## src/rtl/cmd_start_scheduler_pkg.sv

```systemverilog
// Shared definitions for the command start scheduler: FSM encoding, default widths
// and the busy classification used for the registered BUSY output.
package cmd_start_scheduler_pkg;

  localparam int unsigned PERIOD_WIDTH_DEF = 16;
  localparam int unsigned DEAD_WIDTH_DEF   = 8;
  localparam int unsigned ACK_TIMEOUT_DEF  = 7;
  localparam int unsigned START_CNT_WIDTH  = 16;
  localparam int unsigned LOST_CNT_WIDTH   = 8;

  typedef enum logic [2:0] {
    ST_IDLE      = 3'd0,
    ST_ARMED     = 3'd1,
    ST_ISSUE     = 3'd2,
    ST_WAIT_ACK  = 3'd3,
    ST_WAIT_DONE = 3'd4,
    ST_DEAD      = 3'd5,
    ST_DONE      = 3'd6
  } state_e;

  function automatic logic is_busy(input state_e s);
    return !((s == ST_IDLE) || (s == ST_DONE));
  endfunction

endpackage

```

## src/rtl/cmd_start_scheduler_trigger_edge_sync.sv

```systemverilog
// Two-flop synchroniser for an asynchronous trigger pin followed by a registered
// rising-edge detector; the pulse appears three clocks after the pin edge.
module trigger_edge_sync (
  input  logic clk,
  input  logic rst,
  input  logic async_in,
  output logic pulse
);

  logic meta_q, meta_d;
  logic sync_q, sync_d;
  logic prev_q, prev_d;
  logic pulse_q, pulse_d;

  always_comb begin
    meta_d  = async_in;
    sync_d  = meta_q;
    prev_d  = sync_q;
    pulse_d = sync_q & ~prev_q;
  end

  always_ff @(posedge clk) begin
    if (rst) begin
      meta_q  <= 1'b0;
      sync_q  <= 1'b0;
      prev_q  <= 1'b0;
      pulse_q <= 1'b0;
    end else begin
      meta_q  <= meta_d;
      sync_q  <= sync_d;
      prev_q  <= prev_d;
      pulse_q <= pulse_d;
    end
  end

  assign pulse = pulse_q;

endmodule

```

## src/rtl/cmd_start_scheduler.sv

```systemverilog
// Decides when the command sequencer starts: external trigger or periodic timer,
// ready-line handshake with timeout, programmable dead time, issued/lost counters.
module cmd_start_scheduler
  import cmd_start_scheduler_pkg::*;
#(
  parameter int unsigned PERIOD_WIDTH = PERIOD_WIDTH_DEF,
  parameter int unsigned DEAD_WIDTH   = DEAD_WIDTH_DEF,
  parameter int unsigned ACK_TIMEOUT  = ACK_TIMEOUT_DEF
) (
  input  logic                    CMD_CLK_IN,
  input  logic                    CMD_RST,
  input  logic                    ENABLE,
  input  logic                    CONF_MODE,
  input  logic [PERIOD_WIDTH-1:0] CONF_PERIOD,
  input  logic [15:0]             CONF_COUNT,
  input  logic [DEAD_WIDTH-1:0]   CONF_DEADTIME,
  input  logic                    TRIGGER_IN,
  input  logic                    CMD_READY,
  output logic                    CMD_EXT_START_FLAG,
  output logic                    BUSY,
  output logic                    DONE,
  output logic                    ACK_ERROR,
  output logic [15:0]             START_CNT,
  output logic [7:0]              LOST_CNT
);

  localparam int unsigned ACK_W = $clog2(ACK_TIMEOUT + 1);

  state_e                  state_q, state_d;
  logic                    en_prev_q, en_prev_d;
  logic                    mode_q, mode_d;
  logic [PERIOD_WIDTH-1:0] period_q, period_d;
  logic [15:0]             count_q, count_d;
  logic [DEAD_WIDTH-1:0]   dead_cfg_q, dead_cfg_d;
  logic [PERIOD_WIDTH-1:0] timer_q, timer_d;
  logic [DEAD_WIDTH-1:0]   dead_cnt_q, dead_cnt_d;
  logic [ACK_W-1:0]        ack_cnt_q, ack_cnt_d;
  logic                    flag_q, flag_d;
  logic                    busy_q, busy_d;
  logic                    done_q, done_d;
  logic                    ack_err_q, ack_err_d;
  logic [15:0]             start_cnt_q, start_cnt_d;
  logic [7:0]              lost_cnt_q, lost_cnt_d;

  logic trig_pulse;
  logic en_rise;
  logic timer_run;
  logic req;

  trigger_edge_sync u_trig_sync (
    .clk      (CMD_CLK_IN),
    .rst      (CMD_RST),
    .async_in (TRIGGER_IN),
    .pulse    (trig_pulse)
  );

  always_comb begin
    state_d     = state_q;
    en_prev_d   = ENABLE;
    mode_d      = mode_q;
    period_d    = period_q;
    count_d     = count_q;
    dead_cfg_d  = dead_cfg_q;
    timer_d     = timer_q;
    dead_cnt_d  = dead_cnt_q;
    ack_cnt_d   = ack_cnt_q;
    done_d      = done_q;
    ack_err_d   = ack_err_q;
    start_cnt_d = start_cnt_q;
    lost_cnt_d  = lost_cnt_q;

    en_rise   = ENABLE & ~en_prev_q;
    timer_run = ENABLE & mode_q & (state_q != ST_IDLE);
    req       = mode_q ? (timer_run && (timer_q == '0)) : trig_pulse;

    if (state_q == ST_IDLE) begin
      mode_d     = CONF_MODE;
      period_d   = CONF_PERIOD;
      count_d    = CONF_COUNT;
      dead_cfg_d = CONF_DEADTIME;
    end

    // Reload at period-1 so that a period of N spaces requests exactly N cycles apart.
    if ((state_q == ST_IDLE) && en_rise) begin
      timer_d = (CONF_PERIOD == '0) ? '0 : CONF_PERIOD - 1'b1;
    end else if (timer_run) begin
      if (timer_q == '0) timer_d = (period_q == '0) ? '0 : period_q - 1'b1;
      else               timer_d = timer_q - 1'b1;
    end

    if (req && !((state_q == ST_ARMED) && ENABLE) && (lost_cnt_q != '1)) begin
      lost_cnt_d = lost_cnt_q + 8'd1;
    end

    case (state_q)
      ST_IDLE: begin
        if (en_rise) begin
          state_d     = ST_ARMED;
          start_cnt_d = '0;
          lost_cnt_d  = '0;
          ack_err_d   = 1'b0;
          done_d      = 1'b0;
        end
      end
      ST_ARMED: begin
        if (!ENABLE) begin
          state_d = ST_IDLE;
        end else if (req) begin
          state_d     = ST_ISSUE;
          start_cnt_d = start_cnt_q + 16'd1;
        end
      end
      ST_ISSUE: begin
        state_d   = ST_WAIT_ACK;
        ack_cnt_d = ACK_W'(1);
      end
      ST_WAIT_ACK: begin
        if (!CMD_READY) begin
          state_d = ST_WAIT_DONE;
        end else if (ack_cnt_q >= ACK_W'(ACK_TIMEOUT - 1)) begin
          state_d    = ST_DEAD;
          ack_err_d  = 1'b1;
          dead_cnt_d = dead_cfg_q;
        end else begin
          ack_cnt_d = ack_cnt_q + 1'b1;
        end
      end
      ST_WAIT_DONE: begin
        if (CMD_READY) begin
          state_d    = ST_DEAD;
          dead_cnt_d = dead_cfg_q;
        end
      end
      ST_DEAD: begin
        if (dead_cnt_q == '0) begin
          if ((count_q != '0) && (start_cnt_q == count_q)) begin
            state_d = ST_DONE;
            done_d  = 1'b1;
          end else if (!ENABLE) begin
            state_d = ST_IDLE;
          end else begin
            state_d = ST_ARMED;
          end
        end else begin
          dead_cnt_d = dead_cnt_q - 1'b1;
        end
      end
      ST_DONE: begin
        if (!ENABLE) state_d = ST_IDLE;
      end
      default: state_d = ST_IDLE;
    endcase

    flag_d = (state_d == ST_ISSUE);
    busy_d = is_busy(state_d);
  end

  always_ff @(posedge CMD_CLK_IN) begin
    if (CMD_RST) begin
      state_q     <= ST_IDLE;
      en_prev_q   <= 1'b0;
      mode_q      <= 1'b0;
      period_q    <= '0;
      count_q     <= '0;
      dead_cfg_q  <= '0;
      timer_q     <= '0;
      dead_cnt_q  <= '0;
      ack_cnt_q   <= '0;
      flag_q      <= 1'b0;
      busy_q      <= 1'b0;
      done_q      <= 1'b0;
      ack_err_q   <= 1'b0;
      start_cnt_q <= '0;
      lost_cnt_q  <= '0;
    end else begin
      state_q     <= state_d;
      en_prev_q   <= en_prev_d;
      mode_q      <= mode_d;
      period_q    <= period_d;
      count_q     <= count_d;
      dead_cfg_q  <= dead_cfg_d;
      timer_q     <= timer_d;
      dead_cnt_q  <= dead_cnt_d;
      ack_cnt_q   <= ack_cnt_d;
      flag_q      <= flag_d;
      busy_q      <= busy_d;
      done_q      <= done_d;
      ack_err_q   <= ack_err_d;
      start_cnt_q <= start_cnt_d;
      lost_cnt_q  <= lost_cnt_d;
    end
  end

  assign CMD_EXT_START_FLAG = flag_q;
  assign BUSY               = busy_q;
  assign DONE               = done_q;
  assign ACK_ERROR          = ack_err_q;
  assign START_CNT          = start_cnt_q;
  assign LOST_CNT           = lost_cnt_q;

endmodule
```

## config.mk

```make
export PLATFORM = ihp-sg13g2
export DESIGN_NAME = cmd_start_scheduler
export DESIGN_NICKNAME = d
export VERILOG_FILES = /design/src/rtl/cmd_start_scheduler_pkg.sv /design/src/rtl/cmd_start_scheduler_trigger_edge_sync.sv /design/src/rtl/cmd_start_scheduler.sv
export SDC_FILE = /design/constraint.sdc
export NUM_CORES = 1
export LEC_CHECK = 0
export BUFFER_PORTS_ARGS = -buffer_cell sg13g2_buf_2
export CAP_MARGIN = 30
export CORE_MARGIN = 20
export CORE_UTILIZATION = 25
export CTS_BUF_LIST = sg13g2_buf_8
export CTS_CLUSTER_SIZE = 6
export DETAILED_ROUTE_END_ITERATION = 10
export GPL_TIMING_DRIVEN = 0
export HOLD_SLACK_MARGIN = 0.03
export SKIP_CTS_REPAIR_TIMING = 1
export SLEW_MARGIN = 5
export SYNTH_ARGS = -nofsm -noshare
export SYNTH_HDL_FRONTEND = slang
export SYNTH_HIERARCHICAL = 1
export SYNTH_SLANG_ARGS = --single-unit
```

## constraint.sdc

```tcl
create_clock -name CMD_CLK_IN -period 1.89 [get_ports CMD_CLK_IN]
set_input_delay 0.2835 -clock CMD_CLK_IN [delete_from_list [all_inputs] [get_ports CMD_CLK_IN]]
set_output_delay 0.2835 -clock CMD_CLK_IN [all_outputs]
set_load 0.01 [all_outputs]
```

# Word-level counts from Yosys, hierarchy flattened
# Index checks and enable logic that the tools add are counted.
[totals]
register_bits = 104
latch_bits = 0
ram_bits = 0
mem_bits_ro = 0
in_bits = 46
out_inout_bits = 28
word_cells = 120
memories = 0
[classes]
add_sub_neg = 7
mul = 0
div = 0
order_cmp = 1
n_eq_ne = 20
shifts = 0
muxes = 39
n_bitwise = 6
reduce_logical = 28
[op_table]
columns = ["op", "n"]
rows = [
  ["two-way mux 16 bit", 8],
  ["two-way mux 8 bit", 7],
  ["zero test 16 bit", 3],
  ["subtractor 16 x 1 -> 16 bit (second input constant)", 3],
  ["two-way mux 3 bit", 11],
  ["case mux 16 bit (2 select lines)", 1],
  ["case mux 8 bit (3 select lines)", 1],
  ["case mux 3 bit (7 select lines)", 1],
  ["!= test 2 bit (second input constant)", 10],
  ["adder 16 x 1 -> 16 bit (second input constant)", 1],
  ["== test 16 bit", 1],
  ["nonzero test 16 bit", 1],
  ["== test 3 bit (second input constant)", 4],
  ["AND reduction 4 bit", 3],
  ["nonzero test 2 bit", 5],
  ["== test 3 x 2 -> 1 bit (second input constant)", 3],
  ["adder 8 x 1 -> 8 bit (second input constant)", 1],
  ["zero test 8 bit", 1],
  ["!= test 8 bit (second input constant)", 1],
  ["subtractor 8 x 1 -> 8 bit (second input constant)", 1],
  ["two-way mux 1 bit", 7],
  ["logical AND 1 bit", 6],
  ["zero test 3 bit", 2],
  ["case mux 3 bit (2 select lines)", 1],
  ["other kinds (11)", 18],
]

# Longest topological paths before layout
# Gate-level depths: netlist (run 1).
[logic_depth]
word_depth = 10
mapped_depth = 10
ltp_nobuf = 6

# Modules after synthesis
# Netlist (run 1), hierarchy kept.
[modules_own_cells]
columns = ["mod", "n_inst", "cells_per_inst", "area_each_um2", "seq_area_each_um2"]
rows = [
  ["cmd_start_scheduler", 1, 747, 11034.7, 4898.9],
  ["trigger_edge_sync", 1, 9, 243.1, 196.0],
]

# Least setup slack after synthesis (run 1)
# Ideal clock, no wire load.
[synth_path]
kind = "input to register"
startpoint = "in CONF_PERIOD[0]"
endpoint = "reg timer_q[13]"
setup_ps = 139
arrival_ps = 1319
required_time_ps = 1751
slack_ps = 432
stages = 9
path_cell_list = "buf_2 or4_1 buf_2 nor3_2 nand3b_1 buf_1 nor4_1 nor2b_1 a221oi_1"
[synth_via]
elab_chain_len = 3
[synth_rtl]
columns = ["element", "line", "source"]
rows = [
  ["from (decl)", "cmd_start_scheduler.sv:14", "input logic [PERIOD_WIDTH-1:0] CONF_PERIOD,"],
  ["subtractor 16 x 1 -> 16 bit or zero test 16 bit (tied branches)", "cmd_start_scheduler.sv:85", "timer_d = (CONF_PERIOD == '0) ? '0 : CONF_PERIOD - 1'b1;"],
  ["two-way mux 16 bit *", "cmd_start_scheduler.sv:85", ""],
  ["two-way mux 16 bit *", "cmd_start_scheduler.sv:84", "if ((state_q == ST_IDLE) && en_rise) begin"],
  ["to (signal assigned)", "cmd_start_scheduler.sv:182", "timer_q <= timer_d;"],
  ["to (decl)", "cmd_start_scheduler.sv:35", "logic [PERIOD_WIDTH-1:0] timer_q, timer_d;"],
]
# Every way passes the cells marked *; elsewhere a longest branch is shown, timed or not.
# A chain may end at the register's enable or synchronous reset.

# Worst setup path in the final report (run 1)
[layout_path]
startpoint = "reg timer_q[1]"
endpoint = "reg start_cnt_q[12] (netlist: START_CNT[12])"
[layout_via]
elab_chain_len = 5
[layout_rtl]
columns = ["element", "line", "source"]
rows = [
  ["zero test 16 bit", "cmd_start_scheduler.sv:74", "req = mode_q ? (timer_run && (timer_q == '0)) : trig_pulse;"],
  ["logical AND 1 bit", "cmd_start_scheduler.sv:74", ""],
  ["two-way mux 1 bit", "cmd_start_scheduler.sv:74", ""],
  ["!= test 2 bit (no source line)", "n/a", ""],
  ["AND reduction 4 bit (no source line)", "n/a", ""],
  ["to (signal assigned)", "cmd_start_scheduler.sv:189", "start_cnt_q <= start_cnt_d;"],
  ["to (decl)", "cmd_start_scheduler.sv:42", "logic [15:0] start_cnt_q, start_cnt_d;"],
]
# No other way between the ends.

==> results of run 1 <==
==> metal layers <==
| metal | wire, um | GRT usage | vias up | part of all wire |
|---|---|---|---|---|
| Metal1 | - | - | 3102 | - |
| Metal2 | 14400 | 0.141 | 2725 | 0.56 |
| Metal3 | 10600 | 0.0770 | 142 | 0.41 |
| Metal4 | 951 | 0.00285 | 0 | 0.037 |
| Metal5 | 0 | 0 | - | 0 |
==> worst max path at each step <==
stage                    end  cells after the start
2_1_floorplan    timer_q[13]                      9
3_3_place_gp    START_CNT[8]                      9
3_5_place_dp    START_CNT[8]                     13
4_1_cts         START_CNT[8]                     13
5_1_grt        START_CNT[12]                     14
6_report       START_CNT[12]                     13
==> flip-flops by register name (all words and copies together), names as in the netlist, 8 cells and up <==
name,count
dead_cfg_q,8
period_q,16
dead_cnt_q,8
LOST_CNT,8
timer_q,16
START_CNT,16
count_q,16
==> cell usage in the layout (no fill, tap or decap), drive strengths merged, types with 8 or more instances in the layout <==
master  instances
or3            12
nor4           27
nand2         120
and2           11
a22oi          13
nand2b         12
xor2           29
nor2b          16
dfrbpq        104
nand3          20
nor2           38
o21ai          73
nand3b         11
nand4           9
tiehi         104
a21oi         101
and3            8
inv            29
nor3           32
buf           190
==> power groups by stage <==
| stage | Sequential (uW) | Clock [uW] | Combinational (uW) |
|---|---|---|---|
| after floorplan | 3170 | 0 | 363 |
| after global placement | 3190 | 0 | 499 |
| after detailed placement | 3190 | 0 | 526 |
| after CTS | 3160 | 1280 | 529 |
| after global routing | 3170 | 1350 | 611 |
| final | 3160 | 1250 | 547 |
==> through the flow <==
stage / hold slack [ns] / power, uW / TNS [ns] / utilization
floorplan: 0.214 / 3530 / 0 / -
global placement: 0.227 / 3690 / 0 / 0.287
detailed placement: 0.231 / 3720 / -3.18 / 0.292
CTS: 0.189 / 4970 / -3.34 / 0.303
global route: 0.182 / 5130 / -0.181 / 0.306
finish: 0.214 / 4950 / 0 / 0.306
==> cell type report <==
type	instances	area [um2]
clock inverter	8	43.5
multi-input combinational	573	5550
clock buffer	17	401
timing repair buffer	117	1010
tie	104	755
fill	3005	30600
sequential	104	5100
inverter	21	114
buffer	56	510
==> tightest hold or removal path, stage by stage <==
cell and delay (ns):
buf_2 0.06, nand2_1 0.03, a21oi_1 0.05
==> cell families after synthesis <==
family | Yosys count | share of synthesized area
AOI/OAI and AO/OA | 198 | 0.167
xor gates and xnor gates | 36 | 0.0463
muxes | 7 | 0.0113
DFF | 104 | 0.452
and+or+nand+nor | 332 | 0.267
buffers and inverters | 77 | 0.0547
other | 2 | 0.00129
==> impl_results.md, run 1 <==
* Cell area after synthesis at roughly 0.011 mm2
* Initial DRC count at 318
* Total Routed Length at between 20 and 30 mm
* CTS tree: built
* Mapped Cells at 756
* Layout Area Growth over Synthesis at 19.5%
* Highest clock rate at approximately 550 MHz
* Dominant cells by area after synthesis: dfrbpq_1, a21oi_1, nand2_1, o21ai_1, xor2_1
* Top FF cell, synth: dfrbpq_1
* HP Class: in2reg
* Cell with the most instances after synthesis: nand2_1
* Relative max-transition margin at 0.838
* Syn_area_per_cell at 14.9 um2
* Setup CP Type: reg2reg
* Final setup viols at 0
* WL/cell at 25.9 um
* Most Frequent Cell on Critical Path: buf_4
* Post-DP HPWL at 20.9 mm
* Crit. Startpoint: timer_q[1]
* Startpoint of the worst hold path: CONF_COUNT[4]
* Commonest cells post-synth: nand2_1, dfrbpq_1, a21oi_1
* Starting Density at 0.256
* Post-DP Area at 0.0129 mm2
* Total number of vias at 5969
* Combinational Power Share at 0.110
* Least-Margin Pin Slew at between 0.4 and 0.5 ns
* Internal power at ~4000 uW
* Vias per std cell at 5.97
* Violated checks: fanout limit
* Core area at approximately 0.044 mm2
* Worst-path clk slew at 0.04 ns
* MaxCap Viol Count at 0
* Critical Path Fanout Max at 8
* First-pass GRT wire length at 39.3 mm
* Cell accounting for the most synthesized area: dfrbpq_1
* Synth warn at 4
* Slowest-stage cell, CP: nor4_2
* DR pass1 iterations at 5
* Reg2Reg Depth at 13
* Critical Path RT at around 2.0 ns
* PD cells at 368 mW/mm2
* Post-placement setup slack at -0.348 ns
* # IOs at 74
* Gr usage total at 0.0534
* Beginning of the worst register-to-register path: timer_q[1]
* Die ar. at 0.0637 mm2
* Switching Share at 0.194
* Vias in the first global route at ~5900
* Max Slew Vio Count at 0
* IO buf count at 70
* Worst path max stage delay at 0.22 ns
* Tmin final at 1.81 ns
* Top cell type's share of synthesized area at 0.452
* RePlAce Congestion at 0.487
* Final hold vios at 0
* Clk_skew at 0.00602 ns
* Status: finished with violations
* Total CTS buffers at 17
* Crit end category: register
* Fin area at 0.0135 mm2
* Sw power at 960 uW
* Die X at between 200 and 300 um
* # rows at 55
* Setup ws final at approximately 0.085 ns
* Share of layout cells above drive strength 1 at 0.125
* Tap Cells at 0
* Register area share after synthesis at 0.452
* # DRC at 0
* Crit-path cells: nor4_2 -> nand3_1 -> buf_4 -> buf_4 -> nor4_2 -> buf_2 -> o21ai_1 -> buf_4 -> buf_4 -> buf_8 -> buf_4 -> o21ai_1 -> a21oi_1
* Crit path launch type: register
* Hold path cells at 3
* RR Endpoint: START_CNT[12]
* Hold path endpoint: count_q[4]
* Longest Clk Path Bufs at 2
* Clk Latency, worst-skew pair at ~0.24 ns
* Leak pwr at 1.95 uW
* Sequential power share at 0.638
* Cell variety after synth at 34
* Clock share of power at 0.251
* H-tree Lvls at 4
* Pin count of the biggest net entering global routing at 17
* Yosys reg bits at between 100 and 150
* Max-fanout violation count at 1
* GR Overflow Total at 0
* ANT cells at 0
* Clock root buffer: buf_8
* Final Cycle Share at 0.955
* Top Family by Delay on Critical Path: buffers and inverters
* Worst vdd ir at approximately 12000 uV
* Placed Cells at 962
* Critical path arrival at around 1.9 ns
* Die height at about 250 um
* Number of antenna violations at the first check in global routing at 0
* R2R Setup Slk at 0.08 ns
* Clock sink total at about 100
* Non-Filler Instances at 1000
* Final nets at 1040
* CP bufs+invs at 7
* Antenna-violating nets left at 0
Note: power is estimated with default switching activity, not from simulation.
==> run 2: changes to the inputs <==
==> constraint.sdc (replaced) <==
create_clock -name CMD_CLK_IN -period 2 [get_ports CMD_CLK_IN]
set_input_delay 0.3 -clock CMD_CLK_IN [delete_from_list [all_inputs] [get_ports CMD_CLK_IN]]
set_output_delay 0.3 -clock CMD_CLK_IN [all_outputs]
set_load 0.01 [all_outputs]
==> run 2 against run 1 <==
Final cell count shrank 0.60%. Power is 5.7% lower. Critical path depth is the same. Core utilization fell by 0.14 points. Largest power group unchanged. The flow still finishes with violations (fanout limit). Non-clock buffer count down 6. Critical endpoint is now START_CNT[8]. Largest cell class unchanged. Via count fell by 0.45%. First-iteration DRC count increased by 6.9%. Combinational power fell by 6.9%.
==> impl_results.md, run 2 (synthesized netlist as in run 1, its figures left out) <==
* Status: finished with violations
* Violated checks: fanout limit
* Crit path launch type: register
* Final core occ at 0.304
* Clock sink total at 104
* Startpoint of the worst hold path: CONF_COUNT[4]
* HP Class: in2reg
* ANT cells at 0
* Final setup viols at 0
* Die ar. at 0.0637 mm2
* Most frequent cells in the layout: nand2_1, tiehi, dfrbpq_1
* FILL cells at between 3000 and 4000
* Setup CP Type: reg2reg
* Switching Share at 0.194
* Clk Latency, worst-skew pair at approximately 0.24 ns
* Internal power at approximately 3800 uW
* Sw power at around 910 uW
* Layout Area Growth over Synthesis at 19.0%
* Final hold vios at 0
* First-pass GRT wire length at 39.3 mm
* R2R Setup Slk at ~0.11 ns
* Crit end category: register
* Clk_skew at 0.00576 ns
* Antenna-violating nets left at 0
* Combinational Power Share at 0.109
* Vias in the first global route at 5903
* Area of the multi-input gates at approximately 0.0056 mm2
* Beginning of the worst register-to-register path: timer_q[3]
* Relative max-transition margin at 0.833
* Sequential power share at 0.639
* Crit-path cells: nor4_2 -> nand3_1 -> buf_4 -> buf_2 -> nor4_2 -> buf_2 -> o21ai_1 -> buf_4 -> buf_4 -> buf_8 -> buf_2 -> o21ai_1 -> a21oi_2
* Hold path cells at 3
* # rows at 55
* Most common cell after layout, fill and taps aside: nand2_1
* Max-fanout violation count at 1
* RR Endpoint: START_CNT[8]
* Reg2Reg Depth at 13
* Least-Margin Pin Slew at ~0.42 ns
* Top Family by Delay on Critical Path: buffers and inverters
* Initial DRC count at 340
* Die height at 252 um
* Max Slew Vio Count at 0
* # IOs at 74
* PD cells at 348 mW/mm2
* Gr usage total at 0.0534
* Pin count of the biggest net entering global routing at 17
* Total CTS buffers at 17
* Final nets at a little over 1000
* Clock share of power at 0.252
* Critical path arrival at 2.01 ns
* Worst vdd ir at 11100 uV
* Highest clock rate at 528 MHz
* # DRC at 0
* Total Routed Length at 25.9 mm
* Clock root buffer: buf_8
* Critical Path RT at 2.12 ns
* Longest Clk Path Bufs at 2
* Starting Density at 0.256
* Crit. path cell count at 13
* Hold path endpoint: count_q[4]
* Final Cycle Share at 0.946
* Crit. Startpoint: timer_q[3]
* Slowest-stage cell, CP: nor4_2
* Leak pwr at 1.95 uW
* Tap Cells at 0
* MaxCap Viol Count at 0
* Number of antenna violations at the first check in global routing at 0
* Register area at about 0.0051 mm2
* DR pass1 iterations at 5
* H-tree Lvls at 4
* Setup TNS at 0 ns
* GR Overflow Total at 0
* Core area at 0.0441 mm2
* IO buf count at 70
* Critical Path Fanout Max at 8
* Total number of vias at 5942
* Worst-path clk slew at 0.03 ns
* Tmin final at 1.89 ns
* Die X at about 250 um
* Share of layout cells above drive strength 1 at 0.123
* RePlAce Congestion at 0.487
* CP bufs+invs at 7
* CTS tree: built
* Vias per std cell at 5.98
* WL/cell at 26.0 um
* Post-DP HPWL at ~21 mm
* Worst path max stage delay at 0.23 ns
[run 2: cell types whose count changed in the layout (fill, tap and decap cells not counted), sizes merged]
cell / previous run / this run
buf: 190 / 184
[run 2: layout make-up]
cell class                 count  area share
buffer                        56      0.0375
clock buffer                  17      0.0299
clock inverter                 8     0.00325
inverter                      21     0.00852
multi-input combinational    573       0.414
sequential                   104       0.380
tie                          104      0.0563
timing repair buffer         111      0.0709
[run 2: worst reg2reg max path, stage delays in order, from the launching register on]
cell	delay, ns
dfrbpq_1	0.21
nor4_2	0.23
nand3_1	0.13
buf_4	0.10
buf_2	0.13
nor4_2	0.16
buf_2	0.15
o21ai_1	0.07
buf_4	0.10
buf_4	0.10
buf_8	0.08
buf_2	0.12
o21ai_1	0.13
a21oi_2	0.07
[run 2: power groups by stage]
stage                     Sequential, uW  Combinational (uW)  Clock (uW)
final                               2990                 509        1180
after global routing                2990                 569        1280
after CTS                           2990                 500        1210
after detailed placement            3020                 497           0
after global placement              3010                 472           0
after floorplan                     3000                 343           0
[run 2: worst max path at each step]
stage / end / slack, ns
6_report: START_CNT[8] / 0.11
3_5_place_dp: START_CNT[8] / -0.24
2_1_floorplan: timer_q[13] / 0.53
5_1_grt: START_CNT[14] / -0.02
3_3_place_gp: START_CNT[8] / 0.27
4_1_cts: START_CNT[8] / -0.25
[run 2: metal layers]
layer	wire [um]	vias up	part of all wire	track usage
Metal5	0	-	0	0
Metal2	14300	2709	0.55	0.141
Metal3	10600	147	0.41	0.0770
Metal4	1040	0	0.040	0.00285
Metal1	-	3086	-	-
[run 2: metrics by stage]
| stage | power [uW] | area, um2 | setup WS (ns) | hold WS (ns) | std cells |
|---|---|---|---|---|---|
| floorplan | 3340 | 12000 | 0.526 | 0.214 | 858 |
| global placement | 3480 | 12700 | 0.275 | 0.227 | 928 |
| detailed placement | 3510 | 12900 | -0.238 | 0.231 | 962 |
| CTS | 4690 | 13300 | -0.246 | 0.205 | 987 |
| global route | 4840 | 13400 | -0.0212 | 0.199 | 994 |
| finish | 4670 | 13400 | 0.107 | 0.230 | 994 |
==> run 3: changes to the inputs <==
--- a/config.mk
+++ b/config.mk
@@ -5,13 +5,13 @@
 export SDC_FILE = /design/constraint.sdc
 export NUM_CORES = 1
 export LEC_CHECK = 0
-export BUFFER_PORTS_ARGS = -buffer_cell sg13g2_buf_2
 export CAP_MARGIN = 30
 export CORE_MARGIN = 20
 export CORE_UTILIZATION = 25
 export CTS_BUF_LIST = sg13g2_buf_8
 export CTS_CLUSTER_SIZE = 6
 export DETAILED_ROUTE_END_ITERATION = 10
+export DONT_BUFFER_PORTS = 1
 export GPL_TIMING_DRIVEN = 0
 export HOLD_SLACK_MARGIN = 0.03
 export SKIP_CTS_REPAIR_TIMING = 1
==> run 3 against run 2 <==
The flow still finishes with violations (fanout limit). Clock skew is 0.0021 ns higher. Via count shrank 2.8%. Critical endpoint is now START_CNT[14]. Sequential power about the same. Setup slack improved by 0.036 ns.
==> impl_results.md, run 3 (synthesized netlist as in run 1, its figures left out) <==
* GR Overflow Total at 0
* IO buf count at 0
* Die X at about 250 um
* Vias in the first global route at 5566
* WL/cell at approximately 28 um
* Critical path arrival at 1.96 ns
* Pin count of the biggest net entering global routing at 17
* Total Routed Length at ~26 mm
* Relative max-transition margin at 0.836
* Total number of vias at 5777
* Sequential power share at 0.647
* First-pass GRT wire length at 39.0 mm
* HP Class: in2reg
* Least-Margin Pin Slew at 0.411 ns
* Gr usage total at 0.0534
* Die height at about 250 um
* Tmin final at 1.86 ns
* Max-fanout violation count at 1
* Non-Filler Instances at roughly 900
* Most frequent cells in the layout: nand2_1, tiehi, dfrbpq_1
* Metal4 Wirelength at approximately 1.1 mm
* Setup CP Type: reg2reg
* # IOs at 74
* Area of the multi-input gates at 0.00556 mm2
* Tap Cells at 0
* Clk_skew at approximately 0.0079 ns
* Starting Density at 0.256
* Vias per std cell at 6.26
* Antenna-violating nets left at 0
* Number of antenna violations at the first check in global routing at 0
* Worst vdd ir at approximately 3500 uV
* # DRC at 0
* Switching Share at 0.190
* Clock sink total at 104
* Status: finished with violations
* Setup ws final at 0.143 ns
* Register area at 0.00510 mm2
* CTS tree: built
* Most common cell after layout, fill and taps aside: nand2_1
* Max Slew Vio Count at 0
* Top Metal Used: Metal5
* Combinational Power Share at 0.101
* Critical Path RT at 2.11 ns
* Die ar. at 0.0637 mm2
* Sw power at 876 uW
* Final nets at between 900 and 1000
* Longest Clk Path Bufs at 2
* Highest clock rate at 539 MHz
* H-tree Lvls at 4
* DRT Metal2 WL at 14.3 mm
* Metal3 wire len at about 10 mm
* Critical Path Fanout Max at 8
* Core area at 0.0441 mm2
* Post-DP HPWL at 20.8 mm
* Final setup viols at 0
* Total CTS buffers at 17
* Post-DP Area at 0.0123 mm2
* Final Cycle Share at 0.928
* Post-placement setup slack at -0.266 ns
* Clock root buffer: buf_8
* MaxCap Viol Count at 0
* Final hold vios at 0
* Layout Area Growth over Synthesis at 13.3%
* Clock share of power at 0.253
* Initial DRC count at 369
* Fin area at 0.0128 mm2
* Leak pwr at just under 2 uW
* ANT cells at 0
* Share of layout cells above drive strength 1 at 0.0563
* PD cells at 362 mW/mm2
* Worst-path clk slew at about 0.030 ns
* Crit end category: register
* Clk Latency, worst-skew pair at between 0.2 and 0.25 ns
* Violated checks: fanout limit
* FILL cells at 3036
* DR pass1 iterations at 5
* # rows at 55
* Placed Cells at between 800 and 900
* RePlAce Congestion at 0.485
* Internal power at 3740 uW
* Crit path launch type: register
[run 3: changes by cell type in the layout (fill, tap and decap cells not counted), sizes merged]
cell / previous run / this run
buf: 184 / 113
[run 3: power groups by stage]
stage                     clock [uW]  sequential [uW]  combinational [uW]
after floorplan                    0             3000                 343
after global placement             0             3010                 426
after detailed placement           0             3020                 453
after CTS                       1200             2990                 456
after global routing            1270             3000                 522
final                           1170             2990                 465
[run 3: final timing paths]
path | from | end | slack, ns | cells after the start
max | state_q[1] | START_CNT[14] | 0.14 | 12
min | CMD_RST | u_trig_sync/prev_q | 0.12 | 1
max reg2reg | state_q[1] | START_CNT[14] | 0.14 | 12
min reg2reg | u_trig_sync/prev_q | u_trig_sync/pulse | 0.23 | 1
[run 3: area by class of cell]
type / instances / area share
Inverter: 21 / 0.00895
Buffer: 56 / 0.0393
Sequential cell: 104 / 0.399
Tie cell: 104 / 0.0591
Multi-Input combinational cell: 573 / 0.435
Clock buffer: 17 / 0.0314
Clock inverter: 8 / 0.00341
Timing Repair Buffer: 40 / 0.0240
[run 3: critical path, cell delays in order, from the launching register on]
cell	delay, ns
dfrbpq_1	0.19
buf_8	0.08
buf_2	0.11
or3_1	0.11
buf_2	0.11
and3_1	0.19
nand4_1	0.15
buf_2	0.16
a21oi_2	0.14
buf_2	0.13
buf_2	0.14
nand4_1	0.13
a21oi_1	0.10
[run 3: layer usage]
metal | global-route usage | vias up
Metal4 | 0.000407 | 5
Metal5 | 0 | -
Metal3 | 0.0762 | 155
Metal1 | - | 2952
Metal2 | 0.145 | 2665
[run 3: stage by stage]
step                hold slack [ns]  power [uW]   TNS, ns  utilization
floorplan                     0.214        3340         0            -
global placement              0.225        3440         0        0.272
detailed placement            0.218        3470     -2.02        0.278
CTS                           0.106        4650     -2.20        0.288
global route                 0.0888        4790  -0.00440        0.290
finish                        0.121        4620         0        0.290
